$ cat src/rtl/hazard_ctrl_pkg.sv
// hazard_ctrl_pkg
// Shared constants and types for the D-stage hazard controller.
//   - Default scoreboard depth, register-address width and Tuse/Tnew width.
//   - Tuse/Tnew encodings per instruction class, used by the decoder when it
//     builds the hints that hazard_ctrl consumes.
//   - Default HI/LO busy lengths for mult/multu and div/divu.
//   - Per-source classification produced by the forwarding priority encoder.
package hazard_ctrl_pkg;

  // Default geometry
  localparam int unsigned DEF_STAGES   = 3;
  localparam int unsigned DEF_AW       = 5;
  localparam int unsigned DEF_TW       = 2;

  // Default HI/LO busy lengths after a multiply/divide issues
  localparam int unsigned DEF_MULT_CYC = 5;
  localparam int unsigned DEF_DIV_CYC  = 10;

  // Tuse: cycles from D until the operand is actually consumed.
  // All-ones means the operand is not read at all.
  localparam logic [DEF_TW-1:0] TUSE_D    = 2'd0;  // branches, jr
  localparam logic [DEF_TW-1:0] TUSE_E    = 2'd1;  // ALU ops, address calc
  localparam logic [DEF_TW-1:0] TUSE_M    = 2'd2;  // store data
  localparam logic [DEF_TW-1:0] TUSE_NONE = 2'd3;

  // Tnew: cycles after entering E until the result exists.
  localparam logic [DEF_TW-1:0] TNEW_NOW  = 2'd0;  // lui, jal link value
  localparam logic [DEF_TW-1:0] TNEW_ALU  = 2'd1;  // ALU result at end of E
  localparam logic [DEF_TW-1:0] TNEW_LOAD = 2'd2;  // load data at end of M

  // How a single source operand resolves against the scoreboard.
  //   SRC_IGNORE : operand not read, register 0, or D holds a bubble
  //   SRC_RF     : no usable match, or the value will arrive in time via
  //                downstream forwarding; D reads the register file
  //   SRC_FWD    : youngest match already has its result; forward from it
  //   SRC_STALL  : youngest match produces too late; D must stall
  typedef enum logic [1:0] {
    SRC_IGNORE = 2'd0,
    SRC_RF     = 2'd1,
    SRC_FWD    = 2'd2,
    SRC_STALL  = 2'd3
  } src_class_e;

endpackage : hazard_ctrl_pkg

$ cat src/rtl/hazard_slot.sv
// hazard_slot
// One scoreboard entry: the destination register and remaining Tnew of the
// instruction currently sitting in one downstream stage.
// Ports:
//   clk, reset_n         clock and asynchronous active-low reset
//   in_dst, in_tnew      entry arriving from the previous stage (or from D)
//   rs, rt               D-stage source addresses to compare against
//   dst, tnew            current contents of this entry
//   rs_match, rt_match   this entry writes the register D wants to read
// DECREMENT selects whether the incoming Tnew is aged by one cycle on the way
// in. The first slot takes D's Tnew untouched; every later slot ages it.
module hazard_slot
  import hazard_ctrl_pkg::*;
#(
  parameter int unsigned AW        = DEF_AW,
  parameter int unsigned TW        = DEF_TW,
  parameter bit          DECREMENT = 1'b1
) (
  input  logic          clk,
  input  logic          reset_n,
  input  logic [AW-1:0] in_dst,
  input  logic [TW-1:0] in_tnew,
  input  logic [AW-1:0] rs,
  input  logic [AW-1:0] rt,
  output logic [AW-1:0] dst,
  output logic [TW-1:0] tnew,
  output logic          rs_match,
  output logic          rt_match
);

  logic [TW-1:0] next_tnew;

  // Saturating age: a result that already exists stays at zero rather than
  // wrapping to all-ones and looking like a brand-new long-latency producer.
  always_comb begin
    next_tnew = in_tnew;
    if (DECREMENT && (in_tnew != '0)) begin
      next_tnew = in_tnew - TW'(1);
    end
  end

  always_ff @(posedge clk or negedge reset_n) begin
    if (!reset_n) begin
      dst  <= '0;
      tnew <= '0;
    end else begin
      dst  <= in_dst;
      tnew <= next_tnew;
    end
  end

  // $0 is hard-wired, so an entry writing it never produces a hazard.
  assign rs_match = (dst != '0) && (dst == rs);
  assign rt_match = (dst != '0) && (dst == rt);

endmodule : hazard_slot

$ cat src/rtl/hazard_ctrl.sv
// hazard_ctrl
// Stall / forward controller beside the D-stage decoder. Tracks in-flight
// destinations in a scoreboard (slot 1 = E, 2 = M, 3 = W), resolves each
// source against the youngest matching slot, and owns the HI/LO busy counter
// for multi-cycle mult/div.
// Ports:
//   clk, reset_n              clock and asynchronous active-low reset
//   d_valid                   D holds a real instruction (0 = bubble)
//   d_rs, d_rt                source register addresses
//   d_rs_tuse, d_rt_tuse      cycles until each operand is consumed
//                             (all-ones = operand not read)
//   d_dst, d_tnew             destination register (0 = none) and latency
//   d_md_start, d_md_is_div   instruction starts a multiply / a divide
//   d_hilo_use                instruction touches HI/LO
//   stall                     freeze PC and F/D, bubble into E
//   fwd_rs_sel, fwd_rt_sel    0 = register file, k = forward from slot k
//   md_busy                   HI/LO counter non-zero
// All outputs are combinational from inputs and current state.
module hazard_ctrl
  import hazard_ctrl_pkg::*;
#(
  parameter int unsigned STAGES   = DEF_STAGES,
  parameter int unsigned AW       = DEF_AW,
  parameter int unsigned TW       = DEF_TW,
  parameter int unsigned MULT_CYC = DEF_MULT_CYC,
  parameter int unsigned DIV_CYC  = DEF_DIV_CYC,
  localparam int unsigned SW      = $clog2(STAGES + 1)
) (
  input  logic          clk,
  input  logic          reset_n,
  input  logic          d_valid,
  input  logic [AW-1:0] d_rs,
  input  logic [AW-1:0] d_rt,
  input  logic [TW-1:0] d_rs_tuse,
  input  logic [TW-1:0] d_rt_tuse,
  input  logic [AW-1:0] d_dst,
  input  logic [TW-1:0] d_tnew,
  input  logic          d_md_start,
  input  logic          d_md_is_div,
  input  logic          d_hilo_use,
  output logic          stall,
  output logic [SW-1:0] fwd_rs_sel,
  output logic [SW-1:0] fwd_rt_sel,
  output logic          md_busy
);

  localparam int unsigned   MD_MAX  = (MULT_CYC > DIV_CYC) ? MULT_CYC : DIV_CYC;
  localparam int unsigned   CW      = $clog2(MD_MAX + 1);
  localparam logic [TW-1:0] NO_TUSE = {TW{1'b1}};

  // Scoreboard contents and per-slot match flags
  logic [AW-1:0] slot_dst  [1:STAGES];
  logic [TW-1:0] slot_tnew [1:STAGES];
  logic          rs_match  [1:STAGES];
  logic          rt_match  [1:STAGES];

  // What D pushes into slot 1 this cycle
  logic          issue;
  logic [AW-1:0] ins_dst;
  logic [TW-1:0] ins_tnew;

  // Source resolution
  logic          rs_active;
  logic          rt_active;
  logic [SW-1:0] rs_slot;
  logic [SW-1:0] rt_slot;
  logic [TW-1:0] rs_tnew;
  logic [TW-1:0] rt_tnew;
  src_class_e    rs_class;
  src_class_e    rt_class;
  logic          hilo_hazard;

  // HI/LO busy counter
  logic [CW-1:0] md_cnt;

  // A stalled D instruction must not enter E; it leaves a bubble behind it,
  // which also stops a stalled mult/div from loading the counter early.
  assign issue    = d_valid && !stall;
  assign ins_dst  = issue ? d_dst  : '0;
  assign ins_tnew = issue ? d_tnew : '0;

  // Slot 1 is fed from D; every later slot is fed from its predecessor and
  // ages Tnew by one. The last slot's contents simply fall off.
  for (genvar k = 1; k <= STAGES; k++) begin : g_slot
    if (k == 1) begin : g_head
      hazard_slot #(
        .AW        (AW),
        .TW        (TW),
        .DECREMENT (1'b0)
      ) u_slot (
        .clk      (clk),
        .reset_n  (reset_n),
        .in_dst   (ins_dst),
        .in_tnew  (ins_tnew),
        .rs       (d_rs),
        .rt       (d_rt),
        .dst      (slot_dst[k]),
        .tnew     (slot_tnew[k]),
        .rs_match (rs_match[k]),
        .rt_match (rt_match[k])
      );
    end else begin : g_tail
      hazard_slot #(
        .AW        (AW),
        .TW        (TW),
        .DECREMENT (1'b1)
      ) u_slot (
        .clk      (clk),
        .reset_n  (reset_n),
        .in_dst   (slot_dst[k-1]),
        .in_tnew  (slot_tnew[k-1]),
        .rs       (d_rs),
        .rt       (d_rt),
        .dst      (slot_dst[k]),
        .tnew     (slot_tnew[k]),
        .rs_match (rs_match[k]),
        .rt_match (rt_match[k])
      );
    end
  end

  // Decide what to do with a source once its youngest matching slot is known.
  // A producer whose result lands no later than the operand is consumed needs
  // neither a stall nor a D-stage forward: later-stage muxes pick it up.
  function automatic src_class_e classify(input logic          hit,
                                          input logic [TW-1:0] tnew,
                                          input logic [TW-1:0] tuse);
    if (!hit) begin
      return SRC_RF;
    end
    if (tnew > tuse) begin
      return SRC_STALL;
    end
    if (tnew == '0) begin
      return SRC_FWD;
    end
    return SRC_RF;
  endfunction

  assign rs_active = d_valid && (d_rs != '0) && (d_rs_tuse != NO_TUSE);
  assign rt_active = d_valid && (d_rt != '0) && (d_rt_tuse != NO_TUSE);

  // Priority encoders: scanning from the oldest slot to the youngest means
  // the last hit written is the smallest k, i.e. the most recent producer.
  always_comb begin
    rs_slot = '0;
    rs_tnew = '0;
    rt_slot = '0;
    rt_tnew = '0;
    for (int k = STAGES; k >= 1; k--) begin
      if (rs_match[k]) begin
        rs_slot = SW'(k);
        rs_tnew = slot_tnew[k];
      end
      if (rt_match[k]) begin
        rt_slot = SW'(k);
        rt_tnew = slot_tnew[k];
      end
    end
  end

  assign rs_class = rs_active ? classify(rs_slot != '0, rs_tnew, d_rs_tuse) : SRC_IGNORE;
  assign rt_class = rt_active ? classify(rt_slot != '0, rt_tnew, d_rt_tuse) : SRC_IGNORE;

  assign fwd_rs_sel = (rs_class == SRC_FWD) ? rs_slot : '0;
  assign fwd_rt_sel = (rt_class == SRC_FWD) ? rt_slot : '0;

  assign hilo_hazard = d_valid && d_hilo_use && md_busy;

  assign stall = (rs_class == SRC_STALL) || (rt_class == SRC_STALL) || hilo_hazard;

  // HI/LO busy counter. A new mult/div can only load while idle, because any
  // HI/LO access with the counter running is itself stalled.
  always_ff @(posedge clk or negedge reset_n) begin
    if (!reset_n) begin
      md_cnt <= '0;
    end else if (issue && d_md_start) begin
      md_cnt <= d_md_is_div ? CW'(DIV_CYC) : CW'(MULT_CYC);
    end else if (md_cnt != '0) begin
      md_cnt <= md_cnt - CW'(1);
    end
  end

  assign md_busy = (md_cnt != '0);

endmodule : hazard_ctrl

$ cat config.mk
export PLATFORM = ihp-sg13g2
export DESIGN_NAME = hazard_ctrl
export DESIGN_NICKNAME = d
export VERILOG_FILES = /design/src/rtl/hazard_ctrl_pkg.sv /design/src/rtl/hazard_slot.sv /design/src/rtl/hazard_ctrl.sv
export SDC_FILE = /design/constraint.sdc
export NUM_CORES = 1
export LEC_CHECK = 0
export BUFFER_PORTS_ARGS = -buffer_cell sg13g2_buf_2
export CORE_MARGIN = 25
export CORE_UTILIZATION = 55
export CTS_CLUSTER_SIZE = 6
export DETAILED_ROUTE_END_ITERATION = 8
export MAX_ROUTING_LAYER = Metal4
export PLACE_DENSITY = 0.8
export SLEW_MARGIN = 20
export SYNTH_ARGS = -nofsm -noshare
export SYNTH_HDL_FRONTEND = slang
export SYNTH_SLANG_ARGS = --single-unit
$ cat constraint.sdc
create_clock -name clk -period 5.6 [get_ports clk]
set_clock_uncertainty 0.15 [all_clocks]
set_input_delay 0.84 -clock clk [delete_from_list [all_inputs] [get_ports clk]]
set_output_delay 0.84 -clock clk [all_outputs]
set_load 0.02 [all_outputs]
======== Word level (Yosys, flattened, before mapping) ========
Index checks and enable logic that the tools add are counted.
operators by class
  $add $sub $neg .......................... 3
  magnitude comparators ................... 2
  equality and inequality tests ........... 12
  mux-type cells .......................... 45
  reduce and logical (&&, ||, !) cells .... 30
operators by type and width
  kind                 count
  $mux 2               31
  $eq 5x5->1           6
  $reduce_bool 5->1    5
  $logic_and 1x1->1    14
  $mux 4               3
  $mux 1               10
  $reduce_bool 2->1    5
  $eq 2x2->1 const B   4
  $mux 5               1
  $gt 2x2->1           2
  $logic_not 2->1      2
  $ne 2x2->1 const B   2
  $reduce_bool 4->1    1
  $sub 2x1->2 const B  2
  $sub 4x1->4 const B  1
  $logic_or 1x1->1     2
  $logic_not 1->1      1
storage, ports and cells
  flip-flop bits (word level) ............. 25
  input bits .............................. 27
  output and inout port bits .............. 6
  word-level logic and storage cells ...... 99

======== Longest topological paths before layout ========
Gate-level depths: netlist of the first run.
  depth after elaboration ................. 21
  gate-level depth with buffers ........... 10
  mapped depth without buffers ............ 9

======== Cells and area by module ========
A second synthesis of the first run with hierarchy kept.
second synthesis, totals
  cells, all modules ...................... 156
  area total of the unflattened synthesis .. 2714.2 um2
by module, submodules not included
  module                                      times used  cells each  area each (um2)  sequential area each (um2)
  hazard_slot at g_slot[2].g_tail.u_slot ...  2           25          580.6            342.9
  hazard_ctrl                                 1           83          990.5            196.0
  hazard_slot at g_slot[1].g_head.u_slot      1           23          562.5            342.9

======== Worst setup path before layout of the first run ========
No wires, ideal clock.
  kind .................................... input port to output port
  from .................................... input port d_rt[1]
  to ...................................... output port stall
  arrival ................................. 1.940 ns
  required time ........................... 4.610 ns
  slack ................................... 2.670 ns
  stages .................................. 8
  path buffers ............................ 0
  cells stage by stage .................... or2_1 -> a221oi_1 -> nand2_2 -> mux2_1 -> mux2_2 -> or2_1 -> a22oi_1 -> nand3b_1
between the ends
  longest elaborated chain between the ends .. 16
  elaborated cells on any way between the ends .. 32
  classes of those cells .................. 1 x order compare; 4 x eq/ne; 17 x mux; 10 x reduce/logical
ends and longest elaborated chain
  item                                RTL line            RTL
  start: declaration                  hazard_ctrl.sv:33   input logic [AW-1:0] d_rt,
  $eq 5x5->1                          hazard_slot.sv:54   assign rt_match = (dst != '0) && (dst == rt);
  $logic_and 1x1->1                   hazard_slot.sv:54
  $mux 2 (3 in series)                hazard_ctrl.sv:155  if (rt_match[k]) begin
  $logic_not 2->1                     hazard_ctrl.sv:134  if (tnew == '0) begin
  $mux 1 (2 in series)                hazard_ctrl.sv:134
  $mux 1                              hazard_ctrl.sv:131  if (tnew > tuse) begin
  $mux 2                              hazard_ctrl.sv:137  return SRC_RF;
  $mux 2                              hazard_ctrl.sv:134
  $mux 2                              hazard_ctrl.sv:131
  $mux 2 (*)                          hazard_ctrl.sv:163  assign rt_class = rt_active ? classify(rt_slot != '0, rt_tnew, d_rt_tuse) : SRC_IGNORE;
  $eq 2x2->1 (*)                      hazard_ctrl.sv:170  assign stall = (rs_class == SRC_STALL) || (rt_class == SRC_STALL) || hilo_hazard;
  $logic_or 1x1->1 (*) (2 in series)  hazard_ctrl.sv:170
  end: declaration                    hazard_ctrl.sv:41   output logic stall,
Mark *: on every way between the ends. The rest lies on a longest branch, timed or not. The select of a mux whose other input is x is not followed.

======== Final worst setup path of the first run ========
  from .................................... input port d_rs[2]
  to ...................................... output port stall
between the ends
  longest elaborated chain between the ends .. 16
  elaborated cells on any way between the ends .. 32
  classes of those cells .................. 1 x order compare; 4 x eq/ne; 17 x mux; 10 x reduce/logical
ends and longest elaborated chain
  item                                RTL line            RTL
  start: declaration                  hazard_ctrl.sv:32   input logic [AW-1:0] d_rs,
  $eq 5x5->1                          hazard_slot.sv:53   assign rs_match = (dst != '0) && (dst == rs);
  $logic_and 1x1->1                   hazard_slot.sv:53
  $mux 2 (3 in series)                hazard_ctrl.sv:151  if (rs_match[k]) begin
  $logic_not 2->1                     hazard_ctrl.sv:134
  $mux 1 (2 in series)                hazard_ctrl.sv:134
  $mux 1                              hazard_ctrl.sv:131
  $mux 2                              hazard_ctrl.sv:137
  $mux 2                              hazard_ctrl.sv:134
  $mux 2                              hazard_ctrl.sv:131
  $mux 2 (*)                          hazard_ctrl.sv:162  assign rs_class = rs_active ? classify(rs_slot != '0, rs_tnew, d_rs_tuse) : SRC_IGNORE;
  $eq 2x2->1 (*)                      hazard_ctrl.sv:170
  $logic_or 1x1->1 (*) (2 in series)  hazard_ctrl.sv:170
Marks and branches as above.

==> summary.md, run 1 <==
| Metric | Value |
|---|---|
| Grt peak-use layer | `Metal2` |
| Fmax | `0.3088 GHz` |
| GR Layer Usage Metal2 | `14.71%` |
| Mapped Area | `2843 um^2` |
| DR iter-0 viols | `118` |
| Post-Route Utilization | `66.97%` |
| H-Tree Depth | `2` |
| Critical Path AT | `2.25 ns` |
| Max IR drop VDD | `1.033 mV` |
| Cell Chain, Critical Path | `buf_2 > xor2_1 > nor3_1 > nand4_1 > and3_1 > nor2b_1 > and4_1 > a21o_1 > nand3b_1 > buf_2` |
| Share of cells above drive strength 1 | `20.47%` |
| GRT Metal4 Usage | `0.2263%` |
| # Taps | `0` |
| Postcts setup bufs | `0` |
| Mean post-synth cell area | `16.43 um^2` |
| Vias in the first global route | `1405` |
| Register area | `1225 um^2` |
| Rel. slew slack | `86.01%` |
| Max FO, Critical Path | `5` |
| Residual DRC | `0` |
| # rows | `18` |
| CTS buffer count | `5` |
| Crit path launch type | `input port` |
| Ys flop type | `dfrbpq_1` |
| Chip width | `121.9 um` |
| TritonCTS Sinks | `25` |
| Vias | `1378` |
| Area Growth Syn to Fin | `13.85%` |
| Design area | `3237 um^2` |
| Tmin final | `3.239 ns` |
| Die H | `121.9 um` |
| Sequential share of the synthesized area | `43.08%` |
| Vias/cell | `6.409` |
| DIE AREA | `14860 um^2` |
| Insertion delay to the later sink of the worst-skew pair | `0.19 ns` |
| Diode count | `0` |
| CTS tree | `done` |
| Critical Path Sink Type | `primary output` |
| Clock-pin slew on the worst setup and hold paths | `0.05 ns` |
| Maximum number of pins on one net before global-route repair | `9` |
| Most used cell, CP | `buf_2` |
| Initial core utilization | `58.82%` |
| Power density over the cells | `141.2 nW/um^2` |
| Final Hold Fails | `0` |
| WP data required | `4.61 ns` |
| Root Buffer | `buf_4` |
| Pins over their fanout limit | `0` |
| Mapped Nets | `200` |
| Status | `complete, no violations` |
| Type of the most critical hold path | `register to register` |
| Core footprint | `4834 um^2` |
| Total power | `457.1 uW` |
| Nets | `241` |
| RSZ-0062 raised after global routing | `no` |
| # hold bufs at CTS | `0` |
| #FFs+latches synth | `25` |
| Non-filler cells, final | `215` |
| CP peak stage delay | `0.35 ns` |
| Worst-Margin Slew | `0.3508 ns` |
| Setup violators final | `0` |
| Period utilization | `57.84%` |
| Footprint of the multi-input gates | `1513 um^2` |
| Total gr overflow | `0` |
| Critical path class | `input port to primary output` |
| Pins Over Slew Limit | `0` |
| Cells after Synth | `173` |
| Maxcap violations | `0` |
| PortBufs | `32` |
| Gr usage total | `7.749%` |
| Synth warnings | `1` |
| First-pass GRT wire length | `8992 um` |
| Setup_tns | `0 ns` |
| Final WL | `5758 um` |
| Max clock buf depth | `2` |
| DP HPWL | `4863 um` |
| Pre-antenna DRT Iters | `4` |
| Detail Route Antenna Nets | `0` |
| Synth cell types | `28` |
| Placed cells | `207` |
| Fillcell total | `259` |
| Leakage | `113.2 nW` |
| Placer Congestion | `0.6818` |
| Post-CTS Resized | `0` |
| Initial antenna violation count | `0` |
| DP Area | `3148 um^2` |
| DR WL/cell | `26.78 um` |
| GR Layer Usage Metal3 | `8.179%` |
| Worst path slowest cell | `nand4_1` |
| Ports | `33` |
[cells in the final DEF, fill, tap and decap left out]
cell type	n
nand2b_1	2
nor2b_1	4
buf_1	3
nor4_2	2
o21ai_1	2
nor4_1	5
mux2_2	1
a221oi_1	7
a22oi_1	1
nand2_2	2
xor2_1	25
xnor2_1	2
inv_1	21
nor3_1	8
a21oi_1	2
nor2_1	17
nor3_2	2
or2_1	5
mux2_1	9
nand3_1	2
buf_4	5
nand2_1	9
a21o_1	3
and3_1	8
and2_1	6
nand4_1	1
dfrbpq_1	25
nand3b_1	3
buf_2	32
and4_1	1
[stage by stage]
stage          setup slack, ns  hold WS, ns
3_5_place_dp             2.394      0.09044
2_1_floorplan            2.670      0.07698
5_1_grt                  2.226       0.1083
3_3_place_gp             2.447      0.09103
4_1_cts                  2.378       0.1026
6_report                 2.361       0.1040
[synthesized netlist by cell type (all sizes together), types with 2 or more instances]
| library cell | instances | area, um^2 |
|---|---|---|
| dfrbpq | 25 | 1225 |
| xor2 | 25 | 362.9 |
| inv | 18 | 97.98 |
| nor2 | 17 | 123.4 |
| nand2 | 11 | 87.09 |
| mux2 | 10 | 183.3 |
| nor3 | 10 | 105.2 |
| and3 | 8 | 101.6 |
| a221oi | 7 | 101.6 |
| nor4 | 7 | 97.98 |
| and2 | 6 | 54.43 |
| or2 | 5 | 45.36 |
| nor2b | 4 | 36.29 |
| a21o | 3 | 38.10 |
| nand3b | 3 | 38.10 |
| a21oi | 2 | 18.14 |
| nand2b | 2 | 18.14 |
| nand3 | 2 | 18.14 |
| o21ai | 2 | 18.14 |
| xnor2 | 2 | 29.03 |
[routing by layer]
metal / up-vias / share of wire (%) / wire length, um
Metal4: 0 / 3.9 / 224
Metal3: 55 / 43 / 2477
Metal5: - / 0 / 0
Metal1: 695 / - / -
Metal2: 628 / 53 / 3056
[kinds of logic (layout without fill, tap and decap cells)]
kind of cell / Yosys count / count (layout) / synth area share, %
AND/OR/NAND/NOR: 77 / 77 / 26.42
XOR/XNOR: 27 / 27 / 13.78
flip-flops: 25 / 25 / 43.08
buffers and inverters: 19 / 61 / 3.701
AO/OA/AOI/OAI: 15 / 15 / 6.572
multiplexers: 10 / 10 / 6.446
[report_power, final]
part / internal, mW / total, mW / switching [mW]
Clock: 0.0346 / 0.0728 / 0.0381
Combinational: 0.0448 / 0.0892 / 0.0444
Sequential: 0.278 / 0.295 / 0.0171
Total: 0.357 / 0.457 / 0.0996
[flip-flops by register name, indices dropped and copies added, names as in the netlist]
name	flops
g_slot.g_head.u_slot.dst	5
g_slot.g_head.u_slot.tnew	2
g_slot.g_tail.u_slot.tnew	4
g_slot.g_tail.u_slot.dst	10
md_cnt	4
[worst paths after layout]
| path | startpoint | endpoint | slack, ns | depth (start not counted) |
|---|---|---|---|---|
| worst min-delay path | g_slot[2].g_tail.u_slot.dst[4]$_DFF_PN0_ | g_slot[3].g_tail.u_slot.dst[4]$_DFF_PN0_ | 0.10 | 0 |
| worst max register to register | g_slot[2].g_tail.u_slot.dst[1]$_DFF_PN0_ | md_cnt[3]$_DFFE_PN0P_ | 3.58 | 9 |
| worst min register to register | g_slot[2].g_tail.u_slot.dst[4]$_DFF_PN0_ | g_slot[3].g_tail.u_slot.dst[4]$_DFF_PN0_ | 0.10 | 0 |
| worst max-delay path | d_rs[2] | stall | 2.36 | 10 |
| max in group asynchronous | reset_n | g_slot[3].g_tail.u_slot.dst[1]$_DFF_PN0_ | 4.07 | 3 |
| min in group asynchronous | reset_n | md_cnt[3]$_DFFE_PN0P_ | 0.69 | 1 |
[worst max-delay path: cells and delay by family]
kind | cells | cell delay, ns
AOI/OAI and AO/OA | 1 | 0.11
xor gates and xnor gates | 1 | 0.10
and+or+nand+nor | 6 | 1.00
buffers and inverters | 2 | 0.20
[layout make-up]
class | count | share of cell area (%)
clock buffers | 5 | 2.242
clock inverters | 3 | 0.5045
inverters | 18 | 3.027
multi-input cells | 129 | 46.75
flip-flops and latches | 25 | 37.84
repair buffers | 35 | 9.641
Power figures use the tool's default switching activity.
==> run 2: changes to the inputs <==
Settings changed: ABC_AREA set to 1, CORE_UTILIZATION 55 to 51, PLACE_DENSITY 0.8 to 0.78.
Clock period 5.6 ns to 2.7 ns, I/O delays scaled along.
==> run 2 against run 1 <==
Register-to-register slack got worse by 2.8 ns. Sequential power grew 100%. Die area is 6.5% higher. Total power increased by 100%. Combinational power increased by 100%. Count of clock-buffer cells in the layout unchanged. Synthesized cell count is 19% higher. Utilization fell by 5.4 points. Final cell count is 16% higher.
==> summary.md, run 2 <==
| Metric | Value |
|---|---|
| Worst path slowest cell | `nand3_1` |
| Synth cell types | `22 (-21%)` |
| Reg2Reg Depth | `17 (+8)` |
| Period utilization | `81.65%` |
| Mapped Area | `2930 um^2 (+3.1%)` |
| Top cell type's share of synthesized area | `41.80% (-1.3 points)` |
| Share of cells above drive strength 1 | `22.49% (+2.0 points)` |
| DP HPWL | `4434 um (-8.8%)` |
| Setup violators final | `0 (unchanged)` |
| Nets | `275 (+14%)` |
| Maximum number of pins on one net before global-route repair | `9 (unchanged)` |
| Reg2Reg Setup Slack | `0.82 ns (-2.76 ns)` |
| HP Start | `g_slot[1].g_head.u_slot.dst[0]$_DFF_PN0_` |
| Vias/cell | `5.522 (-14%)` |
| Simple-Gate Fraction of Synth Area | `34.67% (+8.3 points)` |
| Mean post-synth cell area | `14.22 um^2 (-13%)` |
| Clock-pin slew on the worst setup and hold paths | `0.05 ns (about the same)` |
| Compound-cell area share of the yosys netlist | `4.087% (-2.5 points)` |
| Rel. slew slack | `91.26% (+5.3 points)` |
| WP data required | `2.14 ns (-2.47 ns)` |
| Largest area contributor in the synthesized netlist | `dfrbpq_1` |
| Root Buffer | `buf_4` |
| Ports | `33 (unchanged)` |
| Largest registers | `g_slot.g_tail.u_slot.dst (10), g_slot.g_head.u_slot.dst (5)` |
| XOR/XNOR Fraction of Synth Area | `15.85% (+2.1 points)` |
| Cell Chain, Critical Path | `buf_2 > xnor2_1 > nand3_1 > nor2_2 > nand3_1 > nand2_1 > nand2_1 > nor2_1 > nand2_1 > nand2_1 > nand3b_1 > nor3_1 > buf_2` |
| Register area | `1225 um^2 (unchanged)` |
| Die H | `125.8 um (+3.2%)` |
| Placer Congestion | `0.6219 (-8.8%)` |
| Footprint of the multi-input gates | `1600 um^2 (+5.8%)` |
| Initial core utilization | `54.14% (-4.7 points)` |
| Count leader, synth | `nand2_1` |
| First-pass GRT wire length | `8431 um (-6.2%)` |
| Chip width | `125.8 um (+3.2%)` |
| CTS buffer count | `5 (unchanged)` |
| Pins over their fanout limit | `0 (unchanged)` |
| Hold Path Depth | `0 (unchanged)` |
| Most common cell after layout, fill and taps aside | `nand2_1` |
| Max IR drop VDD | `3.264 mV (+220%)` |
| DR WL/cell | `21.36 um (-20%)` |
| Final Hold Fails | `0 (unchanged)` |
| RR Startpoint | `g_slot[2].g_tail.u_slot.dst[2]$_DFF_PN0_` |
| Pre-antenna DRT Iters | `4 (unchanged)` |
| RSZ-0062 raised after global routing | `no` |
| # Taps | `0 (unchanged)` |
| Crit path launch | `d_rt[2]` |
| Crit path launch type | `input port` |
| Critical Path Sink Type | `primary output` |
| Post-synthesis mux area share | `0% (-6.4 points)` |
| Synth warnings | `1 (unchanged)` |
| Leakage | `142.7 nW (+26%)` |
| TritonCTS Sinks | `25 (unchanged)` |
| Gr usage total | `6.731% (-1.0 points)` |
| Max reg flops | `10 (unchanged)` |
| Pins Over Slew Limit | `0 (unchanged)` |
| Tmin final | `2.205 ns` |
| Max FO, Critical Path | `4 (-1)` |
| Mapped Nets | `233 (+17%)` |
| CP peak stage delay | `0.13 ns (-0.22 ns)` |
| Insertion delay to the later sink of the worst-skew pair | `0.20 ns (about the same)` |
| Area Growth Syn to Fin | `13.68%` |
| DIE AREA | `15830 um^2 (+6.5%)` |
| Final WL | `5318 um (-7.6%)` |
| # rows | `19 (+1)` |
| #FFs+latches synth | `25 (unchanged)` |
| Total power | `921.8 uW (+100%)` |
| Total gr overflow | `0 (unchanged)` |
| Post-CTS Resized | `0 (unchanged)` |
| Hold endpoint | `g_slot[2].g_tail.u_slot.dst[0]$_DFF_PN0_` |
| DR iter-0 viols | `118 (unchanged)` |
| Maxcap violations | `0 (unchanged)` |
| Core footprint | `5412 um^2 (+12%)` |
| Diode count | `0 (unchanged)` |
| Top reg by flops | `g_slot.g_tail.u_slot.dst` |
| Synth area leaders | `dfrbpq_1 (42%), xnor2_1 (9.4%), nand2_1 (8.2%)` |
| Status | `complete, no violations` |
| Sequential share of the synthesized area | `41.80% (-1.3 points)` |
| Fmax | `0.4536 GHz` |
| Vias in the first global route | `1390 (-1.1%)` |
| Residual DRC | `0 (unchanged)` |
| Critical path class | `input port to primary output` |
| Largest family of logic cells by synthesized area | `simple AND/OR/NAND/NOR gates` |
| Initial antenna violation count | `0 (unchanged)` |
| PortBufs | `32 (unchanged)` |
| Critical Path AT | `1.65 ns (-0.60 ns)` |
| Cells after Synth | `206 (+19%)` |
| Most common library cells after synthesis | `nand2_1 (33), nor2_1 (30), dfrbpq_1 (25), xnor2_1 (19), inv_1 (18)` |
| H-Tree Depth | `2 (unchanged)` |
| CTS tree | `done` |
| Most frequent cells in the layout | `nand2_1 (33), buf_2 (32), nor2_1 (30), dfrbpq_1 (25), inv_1 (21)` |
| Most used cell, CP | `nand2_1` |
| Worst-Margin Slew | `0.2190 ns (-0.1317 ns)` |
| Setup_tns | `0 ns (unchanged)` |
| Power density over the cells | `276.7 nW/um^2 (+96%)` |
| Postcts setup bufs | `0 (unchanged)` |
| Detail Route Antenna Nets | `0 (unchanged)` |
| Fillcell total | `311 (+20%)` |
| # hold bufs at CTS | `0 (unchanged)` |
| Ys flop type | `dfrbpq_1` |
| Type of the most critical hold path | `register to register` |
| Max clock buf depth | `2 (unchanged)` |
| Reg2reg end | `md_cnt[2]$_DFFE_PN0P_` |
| Vias | `1375 (-0.22%)` |
[run 2: cell types whose count changed after synthesis, moves of 6 or more]
cell,before,now
a21oi_1,2,8
and3_1,8,0
nor2_1,17,30
nand2_1,9,33
xnor2_1,2,19
nand3_1,2,12
nor2b_1,4,10
mux2_1,9,0
nor2_2,0,8
xor2_1,25,13
[run 2: worst max-delay path by stage]
stage	depth (start not counted)	end
6_report	13	fwd_rt_sel[1]
5_1_grt	13	fwd_rt_sel[1]
4_1_cts	13	fwd_rt_sel[1]
3_5_place_dp	13	fwd_rt_sel[1]
3_3_place_gp	15	fwd_rt_sel[1]
2_1_floorplan	12	fwd_rt_sel[1]
[run 2: logic make-up after synthesis]
kind of cell,after synthesis
DFF,25
AOI/OAI and AO/OA,12
buffers and inverters,19
xor gates and xnor gates,32
and+or+nand+nor,118
[run 2: per-stage QoR]
stage	instance area, um^2	std cells	hold slack [ns]	setup WS, ns	utilization (%)
finish	3331	249	0.1029	0.4955	61.55
global route	3331	249	0.1159	0.3064	61.55
CTS	3331	249	0.1031	0.4963	61.55
detailed placement	3242	241	0.09131	0.4992	59.91
global placement	3242	241	0.09261	0.5505	59.91
floorplan	2930	206	0.07702	0.7573	-
[run 2: cell type report]
class / count / share of cell area (%)
multi-input cells: 162 / 48.04
flip-flops and latches: 25 / 36.76
repair buffers: 35 / 9.368
inverters: 19 / 3.159
clock buffers: 5 / 2.179
clock inverters: 3 / 0.4902
[run 2: layer usage]
metal / vias to the layer above / wire, um / global-route usage, %
Metal1: 752 / - / -
Metal2: 590 / 2852 / 12.92
Metal3: 33 / 2195 / 7.146
Metal4: 0 / 270 / 0
Metal5: - / 0 / -
[run 2: critical path, delay by kind of cell]
kind	cells	cell delay, ns
xor gates and xnor gates	1	0.11
buffers and inverters	2	0.23
and+or+nand+nor	10	0.89
[run 2: power by group]
group	internal, mW	switching [mW]	total [mW]
clock network	0.0718	0.0808	0.153
logic	0.0874	0.0901	0.178
registers	0.567	0.0244	0.592
total	0.726	0.195	0.922
==> run 3: changes to the inputs <==
Settings changed: ABC_AREA 1 to 0, CORE_UTILIZATION 51 to 55, PLACE_DENSITY 0.78 to 0.8.
Clock period 2.7 ns to 2.1 ns, I/O delays scaled along.
==> run 3 against run 2 <==
The run now ends with negative setup slack unresolved. Via count up 5.5%. Critical endpoint is now stall. Critical path type is now register to primary output. Final cell count is 6.4% lower. Die area shrank 6.1%. Sequential cell count stayed put.
==> summary.md, run 3 (synthesis gave the netlist of run 1 again) <==
| Metric | Value |
|---|---|
| Max clock buf depth | `2 (unchanged)` |
| CTS tree | `done` |
| Period utilization | `101.3%` |
| # hold bufs at CTS | `0 (unchanged)` |
| Area Growth Syn to Fin | `21.25%` |
| Rel. slew slack | `89.69% (-1.6 points)` |
| Max FO, Critical Path | `4 (unchanged)` |
| DP HPWL | `4796 um (+8.2%)` |
| DIE AREA | `14860 um^2 (-6.1%)` |
| Hold Path Depth | `0 (unchanged)` |
| Status | `finished with violations` |
| Switching Fraction | `21.94% (+0.75 points)` |
| Critical path class | `register to primary output` |
| Type of the most critical hold path | `register to register` |
| Largest registers | `g_slot.g_tail.u_slot.dst (10), g_slot.g_head.u_slot.dst (5)` |
| # Taps | `0 (unchanged)` |
| Initial antenna violation count | `0 (unchanged)` |
| Final Hold Fails | `0 (unchanged)` |
| Maxcap violations | `0 (unchanged)` |
| DP Area | `3177 um^2 (-2.0%)` |
| Final worst slack | `-0.02641 ns (-0.5219 ns)` |
| Diode count | `0 (unchanged)` |
| Initial core utilization | `58.82% (+4.7 points)` |
| Core footprint | `4834 um^2 (-11%)` |
| WP data required | `1.63 ns (-0.51 ns)` |
| Die H | `121.9 um (-3.1%)` |
| Clock-pin slew on the worst setup and hold paths | `0.05 ns (about the same)` |
| Setup violators final | `1 (+1)` |
| Max IR drop VDD | `2.430 mV (-26%)` |
| Vias in the first global route | `1361 (-2.1%)` |
| RSZ-0062 raised after global routing | `yes` |
| Fillcell total | `226 (-27%)` |
| Critical Path AT | `1.66 ns (about the same)` |
| Internal | `965.3 uW (+33%)` |
| DR iter-0 viols | `128 (+8.5%)` |
| Pre-antenna DRT Iters | `4 (unchanged)` |
| Hold endpoint | `g_slot[3].g_tail.u_slot.dst[1]$_DFF_PN0_` |
| Worst-Margin Slew | `0.2585 ns (+0.03946 ns)` |
| Reg2reg end | `md_cnt[1]$_DFFE_PN0P_` |
| Nets | `259 (-5.8%)` |
| Top reg by flops | `g_slot.g_tail.u_slot.dst` |
| Register area | `1237 um^2 (+1.0%)` |
| First-pass GRT wire length | `9100 um (+7.9%)` |
| Post-Route Utilization | `71.32% (+9.8 points)` |
| Switching power | `271.4 uW (+39%)` |
| Ports | `33 (unchanged)` |
| Pins over their fanout limit | `0 (unchanged)` |
| H-Tree Depth | `2 (unchanged)` |
| Failing checks | `negative setup slack` |
| Reg2Reg Depth | `11 (-6)` |
| Design area | `3447 um^2 (+3.5%)` |
| Most common cell after layout, fill and taps aside | `buf_2` |
| Most frequent cells in the layout | `buf_2 (31), xor2_1 (25), inv_1 (21), dfrbpq_1 (18), buf_1 (18)` |
| RR Startpoint | `g_slot[2].g_tail.u_slot.dst[0]$_DFF_PN0_` |
| Final WL | `6090 um (+15%)` |
| Flop pwr share | `63.9% (-0.3 points)` |
| Power density over the cells | `358.8 nW/um^2 (+30%)` |
| Vias | `1450 (+5.5%)` |
| Gr usage total | `7.955% (+1.2 points)` |
| # rows | `18 (-1)` |
| Placer Congestion | `0.6712 (+7.9%)` |
| Max reg flops | `10 (unchanged)` |
| Footprint of the multi-input gates | `1535 um^2 (-4.1%)` |
| DR WL/cell | `26.14 um (+22%)` |
| TritonCTS Sinks | `25 (unchanged)` |
| Fmax | `0.4703 GHz` |
| Leakage | `107.7 nW (-25%)` |
| Clock power share | `15.6% (-1.0 points)` |
| Critical Path Sink Type | `primary output` |
| Residual DRC | `0 (unchanged)` |
| Tmin final | `2.126 ns` |
| PortBufs | `32 (unchanged)` |
| Crit path launch type | `register` |
| Insertion delay to the later sink of the worst-skew pair | `0.19 ns (about the same)` |
| Vias/cell | `6.223 (+13%)` |
| Root Buffer | `buf_4` |
| Detail Route Antenna Nets | `0 (unchanged)` |
| Gate power share | `20.6% (+1.3 points)` |
| Pins Over Slew Limit | `0 (unchanged)` |
| CTS buffer count | `5 (unchanged)` |
| HP Start | `g_slot[2].g_tail.u_slot.dst[1]$_DFF_PN0_` |
| Maximum number of pins on one net before global-route repair | `9 (unchanged)` |
| Reg2Reg Setup Slack | `0.11 ns (-0.71 ns)` |
| Chip width | `121.9 um (-3.1%)` |
| Total gr overflow | `0 (unchanged)` |
| Share of cells above drive strength 1 | `24.46% (+2.0 points)` |
-- run 3: changes by cell type in the layout (fill, tap and decap cells not counted), moves of 10 or more --
cell,delta
xnor2_1,-17
xor2_1,+12
nor2_1,-14
nand3_1,-10
buf_1,+15
nand2_1,-24
-- run 3: routing by layer --
layer | global-route usage [%] | up-vias | wire, um
Metal1 | - | 728 | -
Metal2 | 15.62 | 659 | 3231
Metal4 | 0.2910 | 0 | 337
Metal5 | - | - | 0
Metal3 | 7.957 | 63 | 2521
-- run 3: power groups by stage --
stage | clock (mW) | sequential [mW] | combinational [mW]
after detailed placement | 0 | 0.795 | 0.240
final | 0.192 | 0.790 | 0.254
after floorplan | 0 | 0.782 | 0.168
after global placement | 0 | 0.791 | 0.226
after global routing | 0.219 | 0.796 | 0.279
after CTS | 0.198 | 0.789 | 0.249
-- run 3: final cells by class --
cell class              instances  share of cell area [%]
flip-flops and latches         25                   35.89
clock buffers                   5                   2.105
inverters                      18                   2.842
multi-input cells             129                   44.53
clock inverters                 3                  0.4737
repair buffers                 53                   14.16
-- run 3: stage by stage --
| step | setup slack, ns | std cells | total power, mW | hold slack [ns] | setup TNS (ns) |
|---|---|---|---|---|---|
| final | -0.02641 | 233 | 1.237 | 0.09995 | -0.02641 |
| after global routing | -0.1291 | 233 | 1.294 | 0.09797 | -0.2979 |
| after CTS | 0.001062 | 230 | 1.236 | 0.1022 | 0 |
| after detailed placement | -0.03524 | 211 | 1.035 | 0.09389 | -0.1512 |
| after global placement | 0.04823 | 211 | 1.017 | 0.08552 | 0 |
| after floorplan | 0.2200 | 173 | 0.9497 | 0.07698 | 0 |
-- run 3: worst max-delay path by stage --
stage                                             start                     to  slack [ns]  depth (start not counted)
6_report       g_slot[2].g_tail.u_slot.dst[0]$_DFF_PN0_                  stall       -0.03                          9
5_1_grt        g_slot[3].g_tail.u_slot.dst[1]$_DFF_PN0_                  stall       -0.13                         10
4_1_cts        g_slot[3].g_tail.u_slot.dst[1]$_DFF_PN0_                  stall       0.001                         10
3_5_place_dp                                    d_rt[1]  md_cnt[1]$_DFFE_PN0P_       -0.04                         10
3_3_place_gp                                    d_rt[1]  md_cnt[3]$_DFFE_PN0P_        0.05                         10
2_1_floorplan                                   d_rt[1]                  stall        0.22                          8
-- run 3: worst max-delay path, stage by stage, from the launching register on --
cell,delay [ns]
dfrbpq_2,0.21
nor4_2,0.18
a221oi_1,0.18
nand2_2,0.08
mux2_1,0.18
mux2_2,0.17
or2_1,0.12
a22oi_1,0.12
nand3b_1,0.11
buf_2,0.11
-- run 3: what timing repair did --
item	4_1_cts	5_1_grt
endpoints found under the setup margin	1	9
gates resized for setup	6	6
pin swaps	14	8
setup buffers	12	3
